$ cat src/rtl/gcd_result_tx.sv
// rtl/gcd_result_tx.sv - buffered UART transmitter for GCD results; define GCD_TX_PARITY_EN for 8E1 framing
module gcd_result_tx #(
   parameter int DATA_W       = 7,
   parameter int DEPTH        = 4,
   parameter int CLKS_PER_BIT = 868
) (
   input  logic              clk,
   input  logic              rst,
   input  logic [DATA_W-1:0] i_data,
   input  logic              i_data_valid,
   output logic              o_full,
   output logic              o_empty,
   output logic              o_busy,
   output logic              o_tx
);

   localparam int PW = (DEPTH > 1) ? $clog2(DEPTH) : 1;
   localparam int CW = $clog2(DEPTH + 1);
   localparam int BW = (CLKS_PER_BIT > 1) ? $clog2(CLKS_PER_BIT) : 1;
   localparam logic [CW-1:0] COUNT_FULL = CW'(DEPTH);
   localparam logic [BW-1:0] BAUD_LAST  = BW'(CLKS_PER_BIT - 1);

   typedef enum logic [2:0] {
      S_IDLE,
      S_START,
      S_DATA,
`ifdef GCD_TX_PARITY_EN
      S_PARITY,
`endif
      S_STOP
   } state_t;

   logic [DATA_W-1:0] mem [DEPTH];
   logic [PW-1:0]     wr_ptr;
   logic [PW-1:0]     rd_ptr;
   logic [CW-1:0]     count;
   logic              full_r;
   logic              empty_r;
   logic              push;
   logic              pop;
   logic [7:0]        head_byte;

   state_t            state;
   state_t            state_n;
   logic [BW-1:0]     baud;
   logic [BW-1:0]     baud_n;
   logic              baud_last;
   logic [2:0]        bit_idx;
   logic [2:0]        bit_n;
   logic [7:0]        frame_r;
   logic              tx_r;
   logic              tx_n;

   // The count guard covers the cycle where count has reached DEPTH but full_r has not caught up yet.
   assign push      = i_data_valid && !full_r && (count != COUNT_FULL);
   assign baud_last = (baud == BAUD_LAST);

   // Head entry widened to a frame byte; bits above DATA_W are sent as zero.
   always_comb begin
      head_byte = '0;
      head_byte[DATA_W-1:0] = mem[rd_ptr];
   end

   // Buffer storage; contents need no reset because the pointers define validity.
   always_ff @(posedge clk) begin
      if (push) begin
         mem[wr_ptr] <= i_data;
      end
   end

   // Pointers, occupancy and the status flags, which lag count by one edge.
   always_ff @(posedge clk or posedge rst) begin
      if (rst) begin
         wr_ptr  <= '0;
         rd_ptr  <= '0;
         count   <= '0;
         full_r  <= 1'b0;
         empty_r <= 1'b1;
      end else begin
         if (push) begin
            wr_ptr <= wr_ptr + PW'(1);
         end
         if (pop) begin
            rd_ptr <= rd_ptr + PW'(1);
         end
         case ({push, pop})
            2'b10:   count <= count + CW'(1);
            2'b01:   count <= count - CW'(1);
            default: count <= count;
         endcase
         full_r  <= (count == COUNT_FULL);
         empty_r <= (count == '0);
      end
   end

   // Frame sequencing: next state, baud/bit counters and the next line level.
   always_comb begin
      state_n = state;
      baud_n  = baud + BW'(1);
      bit_n   = bit_idx;
      tx_n    = tx_r;
      pop     = 1'b0;
      case (state)
         S_IDLE: begin
            baud_n = '0;
            tx_n   = 1'b1;
            if (!empty_r) begin
               pop     = 1'b1;
               state_n = S_START;
               tx_n    = 1'b0;
            end
         end
         S_START: begin
            if (baud_last) begin
               state_n = S_DATA;
               baud_n  = '0;
               bit_n   = '0;
               tx_n    = frame_r[0];
            end
         end
         S_DATA: begin
            if (baud_last) begin
               baud_n = '0;
               if (bit_idx == 3'd7) begin
`ifdef GCD_TX_PARITY_EN
                  state_n = S_PARITY;
                  tx_n    = ^frame_r;
`else
                  state_n = S_STOP;
                  tx_n    = 1'b1;
`endif
               end else begin
                  bit_n = bit_idx + 3'd1;
                  tx_n  = frame_r[bit_idx + 3'd1];
               end
            end
         end
`ifdef GCD_TX_PARITY_EN
         S_PARITY: begin
            if (baud_last) begin
               state_n = S_STOP;
               baud_n  = '0;
               tx_n    = 1'b1;
            end
         end
`endif
         S_STOP: begin
            if (baud_last) begin
               state_n = S_IDLE;
               baud_n  = '0;
               tx_n    = 1'b1;
            end
         end
         default: begin
            state_n = S_IDLE;
            baud_n  = '0;
            tx_n    = 1'b1;
         end
      endcase
   end

   // State, counters and the line register; reset drives the line high immediately.
   always_ff @(posedge clk or posedge rst) begin
      if (rst) begin
         state   <= S_IDLE;
         baud    <= '0;
         bit_idx <= '0;
         frame_r <= '0;
         tx_r    <= 1'b1;
      end else begin
         state   <= state_n;
         baud    <= baud_n;
         bit_idx <= bit_n;
         tx_r    <= tx_n;
         if (pop) begin
            frame_r <= head_byte;
         end
      end
   end

   assign o_full  = full_r;
   assign o_empty = empty_r;
   assign o_busy  = (state != S_IDLE);
   assign o_tx    = tx_r;

endmodule

$ cat config.mk
export PLATFORM = ihp-sg13g2
export DESIGN_NAME = gcd_result_tx
export DESIGN_NICKNAME = d
export VERILOG_FILES = /design/src/rtl/gcd_result_tx.sv
export SDC_FILE = /design/constraint.sdc
export NUM_CORES = 1
export LEC_CHECK = 0
export ABC_AREA = 1
export BUFFER_PORTS_ARGS = -buffer_cell sg13g2_buf_2
export CAP_MARGIN = 10
export CORE_AREA = 22 22 113 116
export CTS_CLUSTER_SIZE = 7
export DETAILED_ROUTE_END_ITERATION = 16
export DIE_AREA = 0 0 135 138
export PLACE_DENSITY_LB_ADDON = 0.2
export SLEW_MARGIN = 10
export SYNTH_ARGS = -nofsm -noshare
export SYNTH_HDL_FRONTEND = slang
export SYNTH_SLANG_ARGS = --single-unit
$ cat constraint.sdc
create_clock -name clk -period 2.75 [get_ports clk]
set_clock_uncertainty 0.2 [all_clocks]
set_input_delay 0.275 -clock clk [delete_from_list [all_inputs] [get_ports clk]]
set_output_delay 0.275 -clock clk [all_outputs]
set_load 0.005 [all_outputs]
==> results.cfg, run 1 <==
[status]
outcome = complete, but fails checks
failed_checks = fanout limit

[setup_path]
rr_worst_depth = 5
rr_endpoint = frame_r[6]$_DFFE_PP0P_
r2r_start = state[1]$_DFFE_PP0P_
crit_fanout = 8
cp-end-kind = flop
crit_path_start_kind = flop
reg2reg_slack_ps = 1290
setup.worst_path.end = frame_r[6]$_DFFE_PP0P_
startpoint = state[1]$_DFFE_PP0P_
cp.required_ps = 2760
path_class = reg -> reg
critical_path_arrival_ps = 1470

[power_and_ir_drop]
p_sw_mw = 0.5199
swShare_pct = 20.11
comb_power_share_pct = 12.6
power.internal_mw = 2.065
power_mw = 2.585
power.leakage_nw = 181.8
clkPwrFrac_pct = 26.5
ir_drop_v = 0.006151
power_density_nw_per_um2 = 439.6
p_seq_share_pct = 61.0

[synth]
syn_area_per_cell_um2 = 16.23
synth_area_um2 = 5080
synth-main-ff-cell = dfrbpq_1
yosysWarnings = 1
synth-seq-cells = 60
synthCells = 313
synth-seq-area-share_pct = 57.86
synth.distinct_cells = 23

[die]
start_util_pct = 61.73
io-pin-count = 14
die_w_um = 135
rows = 24
die_height_um = 138
die_area_um2 = 18630
taps = 0
core_area_um2 = 8230

[routing]
dr.pass1.iters = 4
remaining_drc_errors = 0
wire_per_inst_um = 19.62
metal2_length_mm = 4.098
first_iter_violations = 114
drtAntennaViolNets = 0
metal4RoutedLength_um = 213
wirelength_mm = 7.494
via_per_inst = 5.704
num_vias = 2179
wl_metal3_mm = 3.182

[clock_network]
clk_pin_slew_worst_paths_ps = 30
htreeDepth = 4
clk_root_buffer_cell = buf_4
clk-insertion-delay-late_ps = 330
clk_path_buf_depth = 2
numCtsBuffers = 17
clock-sinks = 60
tritoncts = built
postCtsSetupBuffers = 0

[finish]
synthToLayoutAreaGrowth_pct = 15.75
fin_nets = 390
instances_no_fill = 382
mostFrequentLayoutCells = 60 x dfrbpq_1, 58 x o21ai_1, 57 x nand2_1, 47 x inv_1, 28 x tiehi
drive_above_1_share_pct = 10.47
diodes = 0
final_common_cell = dfrbpq_1

[sta]
worstMarginPinSlew_ps = 304.0
min_period_ps = 1459
hold_violations = 0
rsz0062_at_grt = no
tns_ps = 0
worst_slack_ps = 1291
drv_slew = 0
finalSetupViolCount = 0
fmax_mhz = 685.5
period_share_pct = 53.05
drv_fanout = 1
slew_headroom_pct = 87.87

[worst_hold_path]
hold_path.class = in -> reg

[place]
dp.cells = 357
gp_congestion = 0.4693
place_hpwl_mm = 5.592
portBuffers = 13
pre_cts_ws_ps = 1216

[global_routing]
antenna_found_initial = 0
first_global_vias = 2172
grt_pass1_wl_mm = 12.30
gr-total-overflow = 0
grt_usage_pct = 5.988
grt_max_degree = 17

[job]
drv_cap = 0
[worst max-delay path, stage by stage, from the launching register on]
cell      delay, ps
dfrbpq_1        220
nor2_2          160
nand2_1         220
inv_1           150
buf_1           200
mux2_1          190
[final cells by class]
class                      instances  area, µm²
fill                             376       2350
multi-input combinational        200       1813
clock inverter                     4      21.77
inverter                          43      234.1
timing repair buffer              30      277.6
clock buffer                      17      391.9
sequential                        60       2939
tie                               28      203.2
[state kept, by name, indices dropped and copies added (netlist names)]
| name | cells |
|---|---|
| bit_idx | 3 |
| mem | 28 |
| count | 3 |
| frame_r | 7 |
| o_empty | 1 |
| rd_ptr | 2 |
| o_tx | 1 |
| wr_ptr | 2 |
| state | 2 |
| baud | 10 |
| o_full | 1 |
[timing repair]
action | 4_1_cts | 5_1_grt
hold buffers | 4 | 0
endpoints found under the hold margin | 16 | 0
endpoints found under the setup margin | 0 | 0
gates resized for setup | 0 | 0
[layer usage]
layer / vias up / global-route usage [%] / part of all wire, %
Metal5: - / 0 / 0
Metal4: 0 / 0 / 2.8
Metal3: 44 / 9.388 / 42
Metal2: 967 / 15.18 / 55
Metal1: 1168 / - / -
[synthesized netlist by cell type, types with 4 or more instances]
| library cell | instances | area share (%) |
|---|---|---|
| xnor2_1 | 7 | 2.0 |
| a21oi_1 | 11 | 2.0 |
| inv_1 | 43 | 4.6 |
| mux2_1 | 5 | 1.8 |
| nand3_1 | 13 | 2.3 |
| nor4_1 | 4 | 0.86 |
| nor3_1 | 7 | 1.3 |
| nor2_1 | 17 | 2.4 |
| nor2b_1 | 5 | 0.89 |
| o21ai_1 | 58 | 10 |
| dfrbpq_1 | 60 | 58 |
| buf_2 | 4 | 0.71 |
| nand2_2 | 4 | 0.86 |
| nand2_1 | 57 | 8.1 |
[how the worst min path moves through the flow]
stage                             start             endpoint  slack (ps)  depth (start not counted)
finish                        i_data[2]  mem[3][2]$_DFFE_PP_           8                          3
global route                  i_data[6]  mem[1][6]$_DFFE_PP_         0.9                          3
CTS                           i_data[2]  mem[3][2]$_DFFE_PP_         0.3                          3
detailed placement  mem[0][4]$_DFFE_PP_  mem[0][4]$_DFFE_PP_          80                          2
global placement      baud[0]$_DFF_PP0_    baud[0]$_DFF_PP0_          70                          1
floorplan             baud[0]$_DFF_PP0_    baud[0]$_DFF_PP0_          60                          1
[through the flow]
step | util (%) | hold WS [ps] | area, µm²
after global placement | 65.63 | 72.49 | 5401
after floorplan | - | 59.00 | 5276
final | 71.45 | 8.356 | 5880
after CTS | 71.45 | 0.3270 | 5880
after detailed placement | 65.63 | 82.57 | 5401
after global routing | 71.45 | 0.9066 | 5880
[power by group through the flow]
stage | registers (mW) | logic, mW | clock network, mW
after floorplan | 1.56 | 0.251 | 0
after global placement | 1.58 | 0.307 | 0
after detailed placement | 1.58 | 0.317 | 0
after CTS | 1.57 | 0.325 | 0.695
after global routing | 1.59 | 0.376 | 0.729
final | 1.58 | 0.325 | 0.685
[logic make-up after synthesis]
group	count (synthesis)	share of synthesized area [%]
AOI/OAI and AO/OA	71	12.75
xor gates and xnor gates	8	2.286
buffers and inverters	52	6.322
DFF	60	57.86
muxes	5	1.786
other	1	0.1429
and+or+nand+nor	116	18.86
(Power assumes the default switching activity.)
==> run 2, diff against run 1 <==
CORE_AREA = 22 22 116 119   (was 22 22 113 116)
DIE_AREA = 0 0 138 141   (was 0 0 135 138)
clock period = 1.4 ns   (was 2.75 ns; I/O delays follow)
==> run 2 against run 1 <==
Effect of this change:
- the flow still finishes with violations (fanout limit)
- core utilization is 2.7 points lower
- first-iteration DRC count shrank 0.88%
- register-to-register slack lost 1300 ps
- clock power grew 96%
- global-route usage is 0.24 points lower
- fmax grew 6.1%
- critical path type unchanged
- wire length up 3.7%
- combinational power is 110% higher
==> results.cfg, run 2 (same netlist as run 1, synthesis figures left out) <==
[routing]
first_iter_violations = 113
num_vias = 2203
highest_layer = Metal5
wirelength_mm = 7.771
metal2_length_mm = 4.289
wl_metal3_mm = 3.283
via_per_inst = 5.508
remaining_drc_errors = 0
drtAntennaViolNets = 0
metal4RoutedLength_um = 173
wire_per_inst_um = 19.43
dr.pass1.iters = 4

[status]
failed_checks = fanout limit
outcome = complete, but fails checks

[sta]
drv_fanout = 1
period_share_pct = 98.18
fmax_mhz = 727.5
finalSetupViolCount = 0
hold_violations = 0
slew_headroom_pct = 91.43
drv_slew = 0
min_period_ps = 1374
worstMarginPinSlew_ps = 214.9
tns_ps = 0

[setup_path]
cp.required_ps = 1400
path_class = reg -> reg
cp_slowest_stage_delay_ps = 200
crit_path_start_kind = flop
crit_top_cell = nor3_2
cp-end-kind = flop
cpMaxStageDelayCell = dfrbpq_1
crit_fanout = 5
timing.critical_path.cells = nand2_2, nor3_2, nand3_1, nor3_2, buf_1, o21ai_1, nor2b_1
critical_path_arrival_ps = 1380
reg2reg_slack_ps = 30

[power_and_ir_drop]
power_mw = 5.098
power_density_nw_per_um2 = 838.5
power.leakage_nw = 210.4
ir_drop_v = 0.01531

[finish]
fin_util_pct = 68.74
fin_nets = 408
final_common_cell = dfrbpq_1
synthToLayoutAreaGrowth_pct = 19.68
diodes = 0
largest_reg_flops = 28
regMostFlops = mem
final_cell_area_um2 = 6080
drive_above_1_share_pct = 11.25
mostFrequentLayoutCells = 60 x dfrbpq_1, 58 x o21ai_1, 56 x nand2_1, 47 x inv_1, 28 x tiehi
reg_top3 = mem: 28 flops, baud: 10 flops, frame_r: 7 flops
instances_no_fill = 400

[clock_network]
clk_pin_slew_worst_paths_ps = 30
clk-insertion-delay-late_ps = 320
clock-sinks = 60
clk_path_buf_depth = 2
clk_root_buffer_cell = buf_4
tritoncts = built
htreeDepth = 4
numCtsBuffers = 17

[die]
rows = 25
core_area_um2 = 8845
io-pin-count = 14
die_area_um2 = 19460
die_height_um = 141
die_w_um = 138
start_util_pct = 57.44
taps = 0

[global_routing]
gr-total-overflow = 0
first_global_vias = 2198
grt_pass1_wl_mm = 12.47
antenna_found_initial = 0
grt_max_degree = 17
grt_usage_pct = 5.746

[place]
dp.cells = 365
gp_congestion = 0.4789
portBuffers = 13
place_hpwl_mm = 5.602
place_area_um2 = 5474

[job]
drv_cap = 0

[worst_hold_path]
hold_path.class = reg -> reg
-- run 2: layout make-up --
type                            instances  area (µm²)
Clock buffer                           17       391.9
Sequential cell                        60        2939
Tie cell                               28       203.2
Multi-Input combinational cell        200        1820
Inverter                               43       234.1
Timing Repair Buffer                   48       469.9
Clock inverter                          4       21.77
Fill cell                             428        2765
-- run 2: per-layer routing --
metal	vias up	global-route usage, %
Metal1	1212	-
Metal5	-	0
Metal3	39	9.231
Metal4	6	0
Metal2	946	14.45
-- run 2: timing repair --
item                                    CTS  global route
resized for setup                         0             3
hold buffers                              9             0
endpoints found under the hold margin    34             0
endpoints found under the setup margin    0             6
setup buffers                             0             5
-- run 2: power breakdown --
part	switching [mW]	internal [mW]	total, mW
sequential	0.159	2.93	3.09
combinational	0.380	0.293	0.673
clock	0.473	0.867	1.34
total	1.01	4.09	5.10
-- run 2: critical path: cells and delay by family (launching register included) --
kind,cells,cell delay [ps]
AO/OA/AOI/OAI,1,60
buffers and inverters,1,110
flip-flops,1,200
AND/OR/NAND/NOR,5,680
-- run 2: path summary, 6_finish.rpt --
path                                  startpoint                     to  depth (start not counted)
min in group asynchronous                    rst      baud[1]$_DFF_PP0_                          3
max in group asynchronous                    rst      o_empty$_DFF_PP1_                          4
max                            baud[0]$_DFF_PP0_      baud[8]$_DFF_PP0_                          7
min reg2reg                wr_ptr[0]$_DFFE_PP0P_  wr_ptr[0]$_DFFE_PP0P_                          1
min                        wr_ptr[0]$_DFFE_PP0P_  wr_ptr[0]$_DFFE_PP0P_                          1
max reg2reg                    baud[0]$_DFF_PP0_      baud[8]$_DFF_PP0_                          7
-- run 2: metrics by stage --
| stage | hold WS (ps) | setup WS, ps |
|---|---|---|
| 2_1_floorplan | 59.00 | 226.6 |
| 3_3_place_gp | 69.58 | 109.0 |
| 3_5_place_dp | 82.57 | 86.03 |
| 4_1_cts | 87.39 | 70.40 |
| 5_1_grt | 101.8 | -61.00 |
| 6_report | 84.79 | 25.50 |
==> run 3, diff against run 2 <==
CORE_AREA = 22 22 113 116   (was 22 22 116 119)
DIE_AREA = 0 0 135 138   (was 0 0 138 141)
clock period = 1.6 ns   (was 1.4 ns; I/O delays follow)
==> run 3 against run 2 <==
Effect of this change:
- sequential power down 13%
- final area fell by 0.98%
- register-to-register slack gained 200 ps
- worst hold slack barely moved
- sequential cell count is the same
- setup slack better by 200 ps
- combinational power decreased by 15%
- fmax rose by 0.18%
- wire length hardly changed
- the flow still finishes with violations (fanout limit)
- cell count fell by 1.3%
- total power down 13%
==> results.cfg, run 3 (same netlist as run 1, synthesis figures left out) <==
[place]
portBuffers = 13
place_hpwl_mm = 5.725
pre_cts_ws_ps = 258.8
place_area_um2 = 5460
gp_congestion = 0.4688

[setup_path]
startpoint = baud[0]$_DFF_PP0_
reg2reg_slack_ps = 230
setup.worst_path.end = baud[9]$_DFF_PP0_
critical_path_arrival_ps = 1380
cp_num_buf_inv = 0
rr_endpoint = baud[9]$_DFF_PP0_
cp-end-kind = flop
timing.critical_path.cells = nand2_2, nor3_2, nand3_1, nor3_2, nand2_2, nand2_2, nor2b_2
crit_fanout = 5
cp_slowest_stage_delay_ps = 210
cp_num_cells = 7
crit_path_start_kind = flop
rr_worst_depth = 7
cpMaxStageDelayCell = dfrbpq_1
r2r_start = baud[0]$_DFF_PP0_
crit_top_cell = nand2_2
cp.required_ps = 1610
path_delay_family = simple AND/OR/NAND/NOR gates
path_class = reg -> reg

[global_routing]
antenna_found_initial = 0
grt_max_degree = 17
grt_pass1_wl_mm = 12.92
first_global_vias = 2228
gr-total-overflow = 0
grt_usage_pct = 6.304

[sta]
drv_fanout = 1
min_period_ps = 1372
finalSetupViolCount = 0
period_share_pct = 85.75
hold_violations = 0
hold-worst-slack_ps = 84.46
slew_headroom_pct = 90.88
worst_slack_ps = 227.9
worstMarginPinSlew_ps = 228.8
fmax_mhz = 728.8
rsz0062_at_grt = no
drv_slew = 0
tns_ps = 0

[routing]
wl_metal3_mm = 3.234
wire_per_inst_um = 19.68
num_vias = 2188
drtAntennaViolNets = 0
first_iter_violations = 114
dr.pass1.iters = 4
via_per_inst = 5.539
wirelength_mm = 7.773
metal4RoutedLength_um = 123
metal2_length_mm = 4.416
remaining_drc_errors = 0

[status]
outcome = complete, but fails checks
failed_checks = fanout limit

[finish]
regMostFlops = mem
diodes = 0
fin_nets = 403
largest_reg_flops = 28
mostFrequentLayoutCells = 60 x dfrbpq_1, 58 x o21ai_1, 57 x nand2_1, 47 x inv_1, 28 x tiehi
drive_above_1_share_pct = 10.13
reg_top3 = mem: 28 flops, baud: 10 flops, frame_r: 7 flops
synthToLayoutAreaGrowth_pct = 18.50
final_common_cell = dfrbpq_1
final_cell_area_um2 = 6020

[clock_network]
clk_path_buf_depth = 2
clk_pin_slew_worst_paths_ps = 30
htreeDepth = 4
clk_root_buffer_cell = buf_4
tritoncts = built
numCtsBuffers = 17
clock-sinks = 60
clk-insertion-delay-late_ps = 330

[power_and_ir_drop]
power_density_nw_per_um2 = 739.2
power.leakage_nw = 172.8
power_mw = 4.450
ir_drop_v = 0.007458

[die]
die_height_um = 138
core_area_um2 = 8230
die_area_um2 = 18630
die_w_um = 135
taps = 0
rows = 24
start_util_pct = 61.73
io-pin-count = 14

[worst_hold_path]
hold_path.class = reg -> reg

[job]
drv_cap = 0
[run 3: cell count changes in the layout (fill, tap and decap cells not counted)]
cell     previous run  this run
buf_1              23        21
nand2_1            56        57
nor2_1             16        17
nor2_2              3         2
buf_4               3         1
buf_2              14        13
nand2_2             5         4
[run 3: final cells by class]
class / count / area (µm²)
clock inverters: 4 / 21.77
tie cells: 28 / 203.2
multi-input cells: 200 / 1813
fillers: 384 / 2210
repair buffers: 43 / 417.3
clock buffers: 17 / 391.9
flip-flops and latches: 60 / 2939
inverters: 43 / 234.1
[run 3: metal layers]
| layer | vias to the layer above | global-route usage, % | part of all wire (%) |
|---|---|---|---|
| Metal1 | 1200 | - | - |
| Metal2 | 961 | 16.10 | 57 |
| Metal3 | 27 | 9.793 | 42 |
| Metal4 | 0 | 0 | 1.6 |
| Metal5 | - | 0 | 0 |
[run 3: worst min path at each step]
stage / from / endpoint / slack [ps] / cells past startpoint
2_1_floorplan: baud[0]$_DFF_PP0_ / baud[0]$_DFF_PP0_ / 60 / 1
3_3_place_gp: wr_ptr[0]$_DFFE_PP0P_ / wr_ptr[0]$_DFFE_PP0P_ / 70 / 1
3_5_place_dp: baud[0]$_DFF_PP0_ / baud[0]$_DFF_PP0_ / 80 / 1
4_1_cts: baud[0]$_DFF_PP0_ / baud[0]$_DFF_PP0_ / 90 / 1
5_1_grt: baud[0]$_DFF_PP0_ / baud[0]$_DFF_PP0_ / 100 / 1
6_report: wr_ptr[0]$_DFFE_PP0P_ / wr_ptr[0]$_DFFE_PP0P_ / 80 / 1
[run 3: what timing repair did]
action / in CTS / in global routing
hold buffers: 9 / 0
endpoints found under the hold margin: 33 / 0
resized for setup: 0 / 0
setup buffers: 0 / 0
[run 3: through the flow]
step | cells | utilization [%]
after floorplan | 340 | -
after CTS | 395 | 73.15
after global placement | 365 | 66.34
final | 395 | 73.15
after global routing | 395 | 73.15
after detailed placement | 365 | 66.34
[run 3: power breakdown]
part	switching (mW)	internal, mW
Clock	0.415	0.759
Combinational	0.326	0.244
Sequential	0.144	2.56
